`src/rtl/mu0_pkg.sv`:
```
// Shared MU0 definitions: opcodes, ALU functions, datapath select codes and the
// control-unit decode function used by mu0_control.
package mu0_pkg;

  typedef enum logic [1:0] {
    ST_RST   = 2'd0,
    ST_FETCH = 2'd1,
    ST_EXEC  = 2'd2,
    ST_HALT  = 2'd3
  } state_t;

  localparam logic [3:0] OP_LDA = 4'd0;
  localparam logic [3:0] OP_STO = 4'd1;
  localparam logic [3:0] OP_ADD = 4'd2;
  localparam logic [3:0] OP_SUB = 4'd3;
  localparam logic [3:0] OP_JMP = 4'd4;
  localparam logic [3:0] OP_JGE = 4'd5;
  localparam logic [3:0] OP_JNE = 4'd6;
  localparam logic [3:0] OP_STP = 4'd7;

  localparam logic [2:0] ALU_ZERO  = 3'd0;
  localparam logic [2:0] ALU_ADD   = 3'd1;
  localparam logic [2:0] ALU_SUB   = 3'd2;
  localparam logic [2:0] ALU_PASSB = 3'd3;
  localparam logic [2:0] ALU_INCB  = 3'd4;

  localparam logic [1:0] BSEL_PC  = 2'd0;
  localparam logic [1:0] BSEL_MEM = 2'd1;
  localparam logic [1:0] BSEL_IR  = 2'd2;

  typedef struct packed {
    logic [2:0] alufs;
    logic       a_sel;
    logic [1:0] b_sel;
    logic       acc_ce;
    logic       pc_ce;
    logic       ir_ce;
    logic       acc_oe;
    logic       mem_rq;
    logic       rnw;
    logic       halted;
  } ctrl_t;

  typedef struct packed {
    ctrl_t  ctrl;
    state_t nxt;
    logic   set_illegal;
    logic   retire;
  } decode_t;

  // Pure decode of the current state and inputs into datapath controls plus
  // the next-state / side-effect requests for the sequencer.
  function automatic decode_t mu0_decode(input state_t     state,
                                         input logic [3:0] opcode,
                                         input logic       acc_z,
                                         input logic       acc_n,
                                         input logic       mem_rdy,
                                         input logic       halt_on_illegal);
    decode_t d;
    logic    take;
    // NOTE: everything gets a default first so no path through the case can
    // leave a bit unassigned and infer a latch.
    d     = '0;
    d.nxt = state;
    take  = 1'b0;
    case (state)
      ST_RST: begin
        d.ctrl.alufs = ALU_ZERO;
        d.ctrl.b_sel = BSEL_PC;
        d.ctrl.pc_ce = 1'b1;
        d.nxt        = ST_FETCH;
      end
      ST_FETCH: begin
        d.ctrl.a_sel  = 1'b0;
        d.ctrl.b_sel  = BSEL_PC;
        d.ctrl.alufs  = ALU_INCB;
        d.ctrl.mem_rq = 1'b1;
        d.ctrl.rnw    = 1'b1;
        d.ctrl.pc_ce  = mem_rdy;
        d.ctrl.ir_ce  = mem_rdy;
        if (mem_rdy) d.nxt = ST_EXEC;
      end
      ST_EXEC: begin
        case (opcode)
          OP_LDA, OP_ADD, OP_SUB: begin
            d.ctrl.a_sel  = 1'b1;
            d.ctrl.mem_rq = 1'b1;
            d.ctrl.rnw    = 1'b1;
            d.ctrl.b_sel  = BSEL_MEM;
            d.ctrl.alufs  = (opcode == OP_LDA) ? ALU_PASSB :
                            (opcode == OP_ADD) ? ALU_ADD : ALU_SUB;
            d.ctrl.acc_ce = mem_rdy;
            if (mem_rdy) begin
              d.nxt    = ST_FETCH;
              d.retire = 1'b1;
            end
          end
          OP_STO: begin
            d.ctrl.a_sel  = 1'b1;
            d.ctrl.mem_rq = 1'b1;
            d.ctrl.rnw    = 1'b0;
            d.ctrl.acc_oe = 1'b1;
            d.ctrl.alufs  = ALU_ZERO;
            if (mem_rdy) begin
              d.nxt    = ST_FETCH;
              d.retire = 1'b1;
            end
          end
          OP_JMP, OP_JGE, OP_JNE: begin
            // Flags are those of the accumulator in this same cycle.
            take = (opcode == OP_JMP) ||
                   (opcode == OP_JGE && !acc_n) ||
                   (opcode == OP_JNE && !acc_z);
            if (take) begin
              d.ctrl.b_sel = BSEL_IR;
              d.ctrl.alufs = ALU_PASSB;
              d.ctrl.pc_ce = 1'b1;
            end
            d.nxt    = ST_FETCH;
            d.retire = 1'b1;
          end
          OP_STP: d.nxt = ST_HALT;
          default: begin
            if (halt_on_illegal) begin
              d.set_illegal = 1'b1;
              d.nxt         = ST_HALT;
            end else begin
              d.nxt    = ST_FETCH;
              d.retire = 1'b1;
            end
          end
        endcase
      end
      default: begin
        d.ctrl.halted = 1'b1;
        d.nxt         = ST_HALT;
      end
    endcase
    return d;
  endfunction

endpackage

```
`src/rtl/mu0_control.sv`:
```
// MU0 control unit: sequences reset/fetch/execute/halt, decodes opcodes into
// datapath controls, stalls on mem_rdy and counts retired instructions.
module mu0_control
  import mu0_pkg::*;
#(
  parameter int CNT_W           = 16,
  parameter bit HALT_ON_ILLEGAL = 1'b1
) (
  input  logic             clk,
  input  logic             reset,
  input  logic [3:0]       opcode,
  input  logic             acc_z,
  input  logic             acc_n,
  input  logic             mem_rdy,
  output logic [2:0]       alufs,
  output logic             a_sel,
  output logic [1:0]       b_sel,
  output logic             acc_ce,
  output logic             pc_ce,
  output logic             ir_ce,
  output logic             acc_oe,
  output logic             mem_rq,
  output logic             rnw,
  output logic             halted,
  output logic             illegal,
  output logic [CNT_W-1:0] retired
);

  state_t             state;
  decode_t            dec;
  logic               illegal_q;
  logic [CNT_W-1:0]   retired_q;

  always_comb begin
    dec = mu0_decode(state, opcode, acc_z, acc_n, mem_rdy, HALT_ON_ILLEGAL);
  end

  // NOTE: sequential state uses non-blocking assignments so every register
  // samples the pre-edge values regardless of statement order.
  always_ff @(posedge clk or posedge reset) begin
    if (reset) begin
      state     <= ST_RST;
      illegal_q <= 1'b0;
      retired_q <= '0;
    end else begin
      state <= dec.nxt;
      if (dec.set_illegal) illegal_q <= 1'b1;
      if (dec.retire)      retired_q <= retired_q + CNT_W'(1);
    end
  end

  // Controls are combinational so a reset drops mem_rq in the same cycle.
  assign alufs   = dec.ctrl.alufs;
  assign a_sel   = dec.ctrl.a_sel;
  assign b_sel   = dec.ctrl.b_sel;
  assign acc_ce  = dec.ctrl.acc_ce;
  assign pc_ce   = dec.ctrl.pc_ce;
  assign ir_ce   = dec.ctrl.ir_ce;
  assign acc_oe  = dec.ctrl.acc_oe;
  assign mem_rq  = dec.ctrl.mem_rq;
  assign rnw     = dec.ctrl.rnw;
  assign halted  = dec.ctrl.halted;
  assign illegal = illegal_q;
  assign retired = retired_q;

endmodule

```
`config.mk`:
```
export PLATFORM = ihp-sg13g2
export DESIGN_NAME = mu0_control
export DESIGN_NICKNAME = d
export VERILOG_FILES = /design/src/rtl/mu0_pkg.sv /design/src/rtl/mu0_control.sv
export SDC_FILE = /design/constraint.sdc
export NUM_CORES = 1
export LEC_CHECK = 0
export BUFFER_PORTS_ARGS = -buffer_cell sg13g2_buf_2
export CAP_MARGIN = 10
export CORE_UTILIZATION = 45
export CTS_CLUSTER_SIZE = 8
export DETAILED_ROUTE_END_ITERATION = 8
export GPL_TIMING_DRIVEN = 0
export PLACE_DENSITY = 0.76
export SLEW_MARGIN = 20
export SYNTH_ARGS = -nofsm -noshare
export SYNTH_HDL_FRONTEND = slang
export SYNTH_SLANG_ARGS = --single-unit
```
`constraint.sdc`:
```
create_clock -name clk -period 1.22 [get_ports clk]
set_clock_uncertainty 0.1 [all_clocks]
set_input_delay 0.061 -clock clk [delete_from_list [all_inputs] [get_ports clk]]
set_output_delay 0.061 -clock clk [all_outputs]
set_load 0.01 [all_outputs]
```
==> results of run 1 <==
==> power breakdown <==
part | total [mW] | internal [mW] | switching (mW)
logic | 0.0723 | 0.0355 | 0.0368
clock network | 0.208 | 0.0839 | 0.124
registers | 0.887 | 0.868 | 0.0192
==> synth_stat cells <==
cell type,instances
xnor2_1,15
nand3_1,6
inv_1,6
nor2b_1,3
nor4_2,1
xor2_1,2
nand2b_2,1
and4_1,2
a21o_1,1
or2_1,2
dfrbpq_1,19
nand2_1,3
nor4_1,1
or3_2,1
and2_1,5
buf_2,1
nand4_1,6
buf_1,5
nor2_1,3
a21oi_1,4
a22oi_1,1
buf_8,1
and3_1,4
o21ai_1,3
or2_2,2
==> cells in the final DEF, fill, tap and decap left out, types with 4 or more instances in the layout <==
master    count
and2_1        5
xnor2_1      15
and3_1        4
buf_1        11
dfrbpq_1     15
nand4_1       6
dfrbpq_2      4
nand3_1       6
inv_1         6
buf_2        44
==> per-layer routing <==
| layer | global-route usage, % | share of wire, % | vias to the layer above |
|---|---|---|---|
| Metal1 | - | - | 452 |
| Metal2 | 16.08 | 65 | 385 |
| Metal3 | 6.879 | 34 | 13 |
| Metal4 | 0 | 1.5 | 0 |
| Metal5 | 0 | 0 | - |
==> metrics by stage <==
stage          hold WS [ns]  TNS (ns)  utilization, %
6_report            0.02285         0           61.35
5_1_grt             0.03368   -0.8843           61.35
4_1_cts             0.01883         0           59.57
3_5_place_dp         0.1743    -2.773           57.16
3_3_place_gp         0.1687    -1.071           56.39
2_1_floorplan       0.08545         0               -
==> timing repair <==
action | in CTS | in global routing
gates resized for setup | 7 | 6
hold buffers | 1 | 0
hold endpoints to repair | 1 | 0
endpoints found under the setup margin | 20 | 20
setup buffers | 1 | 4
pin swaps | 2 | 10
gates cloned | 0 | 0
==> sequential cells by signal, summed over array words and instances, names as in the netlist <==
name and flops:
retired 16, state 2, illegal 1
==> final cells by class <==
type | count | area (um2) | share of cell area (%)
clock inverter | 1 | 5.443 | 0.2351
multi-input combinational | 66 | 758.4 | 32.76
buffer | 6 | 67.13 | 2.900
inverter | 6 | 34.47 | 1.489
sequential | 19 | 938.0 | 40.52
clock buffer | 5 | 45.36 | 1.959
timing repair buffer | 48 | 466.3 | 20.14
==> path summary, 6_finish.rpt <==
kind,startpoint,end,cells past startpoint
setup / recovery,state[0]$_DFFE_PP0P_,retired[14]$_DFFE_PP0P_,5
hold / removal,mem_rdy,state[1]$_DFFE_PP0P_,3
setup reg to reg,state[0]$_DFFE_PP0P_,retired[14]$_DFFE_PP0P_,5
hold reg to reg,retired[15]$_DFFE_PP0P_,retired[15]$_DFFE_PP0P_,1
max in group asynchronous,reset,retired[0]$_DFFE_PP0P_,4
min in group asynchronous,reset,retired[7]$_DFFE_PP0P_,3
==> cells by family after synthesis <==
| logic type | after synthesis | share of synthesized area (%) |
|---|---|---|
| buffers and inverters | 13 | 5.697 |
| AOI/OAI and AO/OA | 9 | 4.881 |
| DFF | 19 | 52.19 |
| xor gates and xnor gates | 17 | 13.84 |
| and+or+nand+nor | 40 | 23.40 |
==> tightest hold or removal path, stage by stage <==
cell     delay [ns]
buf_2          0.09
a21oi_1        0.09
nor2_1         0.03
==> run_results.csv, run 1 <==
group,metric,value,unit
worst_setup_path,slowest_stage,"nor4_2",
logic_synthesis,synth_nets,107,
placed_design,portBuffers,38,
clocking,cts_tree,"done",
min_path,min_path_type,"in -> reg",
logic_synthesis,ys_seq_elements,19,
worst_setup_path,critPathKind,"reg -> reg",
logic_synthesis,synthTopCellsByArea,"dfrbpq_1 (52%), xnor2_1 (12%), nand4_1 (3.7%)",
worst_setup_path,r2r_slack,0.02,ns
power,p_leak,107.4,nW
power,total_power,1.168,mW
logic_synthesis,synth_top_area_share,52.19,%
clocking,htree_levels,2,
clocking,cts_buffers,5,
die,ioPinCount,39,
placed_design,dp_slack,-0.3140,ns
final_layout,final_area,2315,um2
route,dr.pass1.iters,4,
global_route,antenna_found_initial,0,
route,drcViolationCount,0,
power,p_per_area,504.5,nW/um2
placed_design,postPlaceCellArea,2157,um2
die,die_w,97.96,um
timing,period_needed,1.203,ns
global_route,track_usage,5.427,%
timing,tightest_slew,0.2242,ns
worst_setup_path,cp_cell_sequence,"nand2b_2 -> nor4_2 -> buf_2 -> nand4_1 -> xnor2_1",
placed_design,gp_congestion,0.4885,
worst_setup_path,crit_arrival,1.16,ns
status,status,"completed",
logic_synthesis,ys_types,25,
route,dr_wl_metal4,53,um
logic_synthesis,yosysSeqAreaShare,52.19,%
global_route,grt_pass1_vias,852,
route,viasPerCell,5.629,
worst_setup_path,cp_slowest_stage_delay,0.23,ns
clocking,clock_sinks,19,
final_layout,nFillCells,201,
timing,maxSlewViolCount,0,
flow_run,cap_violations,0,
timing,finalSetupViolCount,0,
placed_design,place_inst,140,
power,ir_drop,3737,uV
die,std_cell_rows,16,
logic_synthesis,synth_top_cell_by_area,"dfrbpq_1",
worst_setup_path,cp-end-kind,"flip-flop",
die,fp.dieArea,9595,um2
die,die_height,97.96,um
route,wirelength_metal2,2.266,mm
timing,timing_hold_violations_final,0,
final_layout,final_cells,151,
die,initial_core_util,47.26,%
worst_setup_path,cp-start-kind,"flip-flop",
logic_synthesis,netlist_area,1784,um2
clocking,clk-insertion-delay-late,0.18,ns
timing,period_share,98.61,%
route,routed_wl,3.506,mm
timing,max_freq,831.2,MHz
global_route,grt_overflow,0,
route,drt_iter0_markers,79,
final_layout,syn_to_final_growth,29.81,%
route,metal3_length,1.185,mm
final_layout,antennaDiodeCount,0,
clocking,root_buffer,"buf_2",
logic_synthesis,synthCells,98,
timing,drv_fanout,0,
worst_setup_path,worstPathRequired,1.18,ns
worst_setup_path,path_delay_family,"simple AND/OR/NAND/NOR gates",
timing,rsz0062_at_grt,"true",
timing,slew_headroom,91.06,%
placed_design,hpwlAfterDp,2.836,mm
route,wire_per_inst,23.22,um
timing,layout_setup_ws,0.01698,ns
logic_synthesis,syn-mean-instance-area,18.20,um2
worst_setup_path,path_buf_inv,1,
worst_setup_path,crit_fanout,6,
global_route,grt_max_degree,9,
final_layout,fin_nets,161,
logic_synthesis,synth_warnings,1,
global_route,grt_pass1_wl,5.594,mm
die,num_tap_cells,0,
die,coreArea,3774,um2
clocking,clock_path_buffers,2,
route,vias,850,
clocking,clkSlewWorstSetupHoldPaths,0.05,ns
final_layout,drive_above_1_share,39.07,%
route,ant_nets,0,
(Power assumes the default switching activity.)
==> run 2, diff against run 1 <==
--- a/constraint.sdc
+++ b/constraint.sdc
@@ -4,2 +4,2 @@
 set_output_delay 0.061 -clock clk [all_outputs]
-set_load 0.01 [all_outputs]
+set_load 0.005 [all_outputs]
==> run_results.csv, run 2 (same netlist as run 1, synthesis figures left out) <==
group,metric,value,unit
status,status,"completed",
worst_setup_path,crit_fanout,8,
worst_setup_path,cp_slowest_stage_delay,0.23,ns
worst_setup_path,cp_cell_sequence,"and4_2 -> and4_1 -> buf_4 -> nand4_1 -> xnor2_1",
worst_setup_path,worstPathRequired,1.18,ns
worst_setup_path,path_buf_inv,1,
clocking,clock_sinks,19,
final_layout,syn_to_final_growth,29.70,%
timing,timing_hold_violations_final,0,
final_layout,drive_above_1_share,38.41,%
die,ioPinCount,39,
worst_setup_path,slowest_stage,"and4_2",
global_route,antenna_found_initial,0,
die,num_tap_cells,0,
timing,slew_headroom,91.02,%
route,routed_wl,3.560,mm
power,ir_drop,3738,uV
die,coreArea,3774,um2
route,drt_iter0_markers,73,
global_route,track_usage,5.427,%
final_layout,final_cell_mix,"buf_2 (44), xnor2_1 (15), dfrbpq_1 (15)",
timing,maxSlewViolCount,0,
worst_setup_path,crit_arrival,1.16,ns
clocking,clock_path_buffers,2,
clocking,cts_buffers,5,
final_layout,fin_nets,161,
route,ant_nets,0,
power,p_leak,107.3,nW
route,vias,842,
timing,finalSetupViolCount,0,
final_layout,final_core_util,61.30,%
final_layout,largest_register_ffs,16,
final_layout,nFillCells,202,
timing,drv_fanout,0,
global_route,grt_max_degree,9,
power,combinationalPowerShare,5.8,%
power,seqPwrFrac,76.2,%
worst_setup_path,cp-start-kind,"flip-flop",
power,power.switching,0.1774,mW
clocking,htree_levels,2,
timing,period_needed,1.196,ns
timing,fin_tns_setup,0,ns
placed_design,dp_slack,-0.3140,ns
timing,rsz0062_at_grt,"true",
placed_design,gp_congestion,0.4885,
timing,period_share,98.05,%
clocking,cts_tree,"done",
final_layout,antennaDiodeCount,0,
clocking,clkSlewWorstSetupHoldPaths,0.05,ns
worst_setup_path,r2r-start,"retired[1]$_DFFE_PP0P_",
timing,max_freq,836.0,MHz
timing,layout_setup_ws,0.02383,ns
power,pwr-share-clk,18.0,%
die,std_cell_rows,16,
global_route,grt_pass1_vias,852,
placed_design,portBuffers,38,
route,viasPerCell,5.576,
min_path,min_path_type,"in -> reg",
die,die_w,97.96,um
global_route,grt_pass1_wl,5.594,mm
worst_setup_path,crit_start,"retired[1]$_DFFE_PP0P_",
route,drcViolationCount,0,
final_layout,layout_commonest_cell,"buf_2",
die,die_height,97.96,um
timing,tightest_slew,0.2251,ns
power,sw_frac_of_total,15.23,%
route,wire_per_inst,23.58,um
worst_setup_path,path_delay_family,"simple AND/OR/NAND/NOR gates",
clocking,clk-insertion-delay-late,0.18,ns
power,p_per_area,503.5,nW/um2
flow_run,cap_violations,0,
clocking,root_buffer,"buf_2",
route,dr.pass1.iters,4,
worst_setup_path,cp-end-kind,"flip-flop",
min_path,worstHoldStart,"mem_rdy",
power,p_int,0.9873,mW
worst_setup_path,r2r_slack,0.02,ns
die,fp.dieArea,9595,um2
die,initial_core_util,47.26,%
placed_design,hpwlAfterDp,2.836,mm
worst_setup_path,critPathKind,"reg -> reg",
global_route,grt_overflow,0,
## run 2: cell count changes in the layout (fill, tap and decap cells not counted)
cell and delta:
inv_2 -1, inv_1 +1
## run 2: stage by stage
step                cells  instance area, um2  total power, mW  hold slack [ns]
floorplan              98                1784           0.9164          0.08030
global placement      136                2128           0.9571           0.1687
detailed placement    140                2157           0.9629           0.1743
CTS                   148                2248            1.166          0.01883
global route          151                2313            1.196          0.03347
finish                151                2313            1.165          0.02055
## run 2: what timing repair did
| action | in CTS | in global routing |
|---|---|---|
| endpoints found under the hold margin | 1 | 0 |
| resized for setup | 7 | 5 |
| setup buffers | 1 | 4 |
| setup endpoints to repair | 20 | 20 |
| pin swaps | 2 | 9 |
| cloned | 0 | 0 |
| hold buffers | 1 | 0 |
## run 2: path summary, 6_finish.rpt
check	to	cells past startpoint
worst max-delay path	retired[14]$_DFFE_PP0P_	5
worst min-delay path	state[1]$_DFFE_PP0P_	3
worst max register to register	retired[14]$_DFFE_PP0P_	5
worst min register to register	retired[15]$_DFFE_PP0P_	1
max in group asynchronous	retired[0]$_DFFE_PP0P_	4
min in group asynchronous	retired[7]$_DFFE_PP0P_	3
## run 2: power by group through the flow
stage	registers [mW]	logic, mW	clock network (mW)
4_1_cts	0.888	0.0688	0.209
2_1_floorplan	0.894	0.0227	0
6_report	0.888	0.0680	0.209
5_1_grt	0.890	0.0747	0.231
3_5_place_dp	0.897	0.0659	0
3_3_place_gp	0.895	0.0617	0
## run 2: area by class of cell
cell class | instances | area (um2) | share of cell area [%]
Sequential cell | 19 | 938.0 | 40.55
Buffer | 6 | 67.13 | 2.902
Inverter | 6 | 32.66 | 1.412
Timing Repair Buffer | 48 | 466.3 | 20.16
Multi-Input combinational cell | 66 | 758.4 | 32.78
Clock inverter | 1 | 5.443 | 0.2353
Clock buffer | 5 | 45.36 | 1.961
## run 2: layer usage
metal | global-route usage [%] | up-vias | wire, um
Metal1 | - | 451 | -
Metal2 | 16.08 | 383 | 2323
Metal3 | 6.879 | 8 | 1206
Metal4 | 0 | 0 | 31
Metal5 | 0 | - | 0
## run 2: worst register-to-register path, delay by kind of cell (launching register included)
family	cells	stage delay [ns]
buffers and inverters	1	0.11
DFF	1	0.22
xor gates and xnor gates	1	0.12
and+or+nand+nor	3	0.53
==> run 3, diff against run 2 <==
- CORE_MARGIN: default -> 22
==> run_results.csv, run 3 (same netlist as run 1, synthesis figures left out) <==
group,metric,value,unit
die,fp.dieArea,11440,um2
worst_setup_path,r2r_slack,0.03,ns
clocking,root_buffer,"buf_2",
final_layout,layout_commonest_cell,"buf_2",
die,die_height,107.0,um
global_route,antenna_found_initial,0,
timing,maxSlewViolCount,0,
power,seqPwrFrac,76.3,%
power,combinationalPowerShare,6.0,%
die,ioPinCount,39,
die,std_cell_rows,16,
timing,drv_fanout,0,
clocking,clock_sinks,19,
flow_run,cap_violations,0,
clocking,clkSlewWorstSetupHoldPaths,0.06,ns
global_route,grt_pass1_wl,5.457,mm
final_layout,final_cells,153,
route,drcViolationCount,0,
clocking,cts_tree,"done",
power,p_leak,104.6,nW
route,drt_iter0_markers,43,
clocking,clk-insertion-delay-late,0.18,ns
die,initial_core_util,47.26,%
power,sw_frac_of_total,15.09,%
worst_setup_path,slowest_stage,"nor4_2",
worst_setup_path,cp-end-kind,"flip-flop",
worst_setup_path,cp_slowest_stage_delay,0.22,ns
worst_setup_path,cp_cell_sequence,"nand2b_2 -> nor4_2 -> buf_2 -> nand4_1 -> xnor2_1",
route,wire_per_inst,24.63,um
die,die_w,107.0,um
power,ir_drop,3064,uV
power,power.switching,0.1755,mW
timing,period_share,97.45,%
global_route,grtUsagemetal3,6.625,%
final_layout,drive_above_1_share,38.56,%
placed_design,hpwlAfterDp,2.856,mm
route,dr.pass1.iters,4,
timing,timing_hold_violations_final,0,
route,viasPerCell,5.595,
power,pwr-share-clk,17.7,%
clocking,cts_buffers,5,
global_route,grt_pass1_vias,824,
worst_setup_path,r2r-start,"state[0]$_DFFE_PP0P_",
route,routed_wl,3.768,mm
power,p_per_area,500.5,nW/um2
clocking,htree_levels,2,
die,coreArea,3774,um2
global_route,grt_util_metal2,12.50,%
clocking,clock_path_buffers,2,
global_route,gr-usage-metal4,0,%
timing,slew_headroom,91.18,%
placed_design,gp_congestion,0.5136,
final_layout,largest_register_ffs,16,
min_path,min_path_type,"in -> reg",
timing,tightest_slew,0.2211,ns
final_layout,final_core_util,61.59,%
status,status,"completed",
global_route,grt_max_degree,9,
timing,finalSetupViolCount,0,
global_route,track_usage,4.578,%
timing,period_needed,1.189,ns
timing,rsz0062_at_grt,"true",
global_route,grt_overflow,0,
worst_setup_path,worstPathRequired,1.19,ns
timing,max_freq,841.1,MHz
worst_setup_path,crit_start,"state[0]$_DFFE_PP0P_",
placed_design,portBuffers,38,
route,vias,856,
worst_setup_path,critPathKind,"reg -> reg",
worst_setup_path,crit_fanout,6,
placed_design,place_inst,140,
power,p_int,0.9878,mW
global_route,top_usage_layer,"Metal2",
final_layout,nFillCells,205,
final_layout,syn_to_final_growth,30.32,%
final_layout,antennaDiodeCount,0,
route,ant_nets,0,
final_layout,final_cell_mix,"buf_2 (45), xnor2_1 (15), dfrbpq_1 (14)",
min_path,worstHoldStart,"mem_rdy",
die,num_tap_cells,0,
worst_setup_path,cp-start-kind,"flip-flop",
worst_setup_path,crit_arrival,1.16,ns
final_layout,fin_nets,163,
[run 3: cell count changes in the layout (fill, tap and decap cells not counted), sizes merged]
| cell | delta |
|---|---|
| buf | +2 |
[run 3: timing repair]
action / CTS / global route
pin swaps: 2 / 7
hold buffers: 1 / 0
setup buffers: 2 / 6
resized for setup: 3 / 9
setup endpoints to repair: 20 / 19
endpoints found under the hold margin: 1 / 0
[run 3: worst paths after layout]
check	end	cells past startpoint
worst max-delay path	retired[3]$_DFFE_PP0P_	5
worst min register to register	retired[15]$_DFFE_PP0P_	1
worst min-delay path	state[1]$_DFFE_PP0P_	3
min in group asynchronous	retired[9]$_DFFE_PP0P_	3
max in group asynchronous	retired[12]$_DFFE_PP0P_	4
worst max register to register	retired[3]$_DFFE_PP0P_	5
[run 3: routing by layer]
metal	up-vias	wire [um]
Metal1	452	-
Metal2	400	2284
Metal3	4	1459
Metal4	0	23
Metal5	-	0
[run 3: power by group through the flow]
| stage | Clock [mW] | Combinational, mW | Sequential [mW] |
|---|---|---|---|
| floorplan | 0 | 0.0227 | 0.894 |
| global placement | 0 | 0.0628 | 0.895 |
| detailed placement | 0 | 0.0677 | 0.895 |
| global route | 0.237 | 0.0772 | 0.887 |
| finish | 0.206 | 0.0700 | 0.887 |
| CTS | 0.211 | 0.0700 | 0.882 |
[run 3: critical path: cells and delay by family (launching register included)]
kind | cells | cell delay, ns
simple gates | 3 | 0.49
flops | 1 | 0.20
buf+inv | 1 | 0.17
xor+xnor | 1 | 0.12
[run 3: through the flow]
step                      setup slack [ns]  hold WS [ns]  total power [mW]  cell area, um2  TNS (ns)
after floorplan                    0.05065       0.08030            0.9164            1784         0
after global placement             -0.1167        0.1685            0.9582            2128    -1.178
after detailed placement           -0.3516        0.1748            0.9627            2157    -3.222
after CTS                         0.006400      0.004536             1.163            2244         0
after global routing              -0.03633      0.003808             1.201            2324   -0.1012
final                              0.03110      0.005926             1.163            2324         0
[run 3: area by class of cell]
cell class / count / area, um2 / share of cell area, %
buffer: 5 / 54.43 / 2.342
clock buffer: 5 / 45.36 / 1.952
clock inverter: 1 / 5.443 / 0.2342
inverter: 6 / 34.47 / 1.483
multi-input combinational: 66 / 756.6 / 32.55
sequential: 19 / 939.9 / 40.44
timing repair buffer: 51 / 488.1 / 21.00
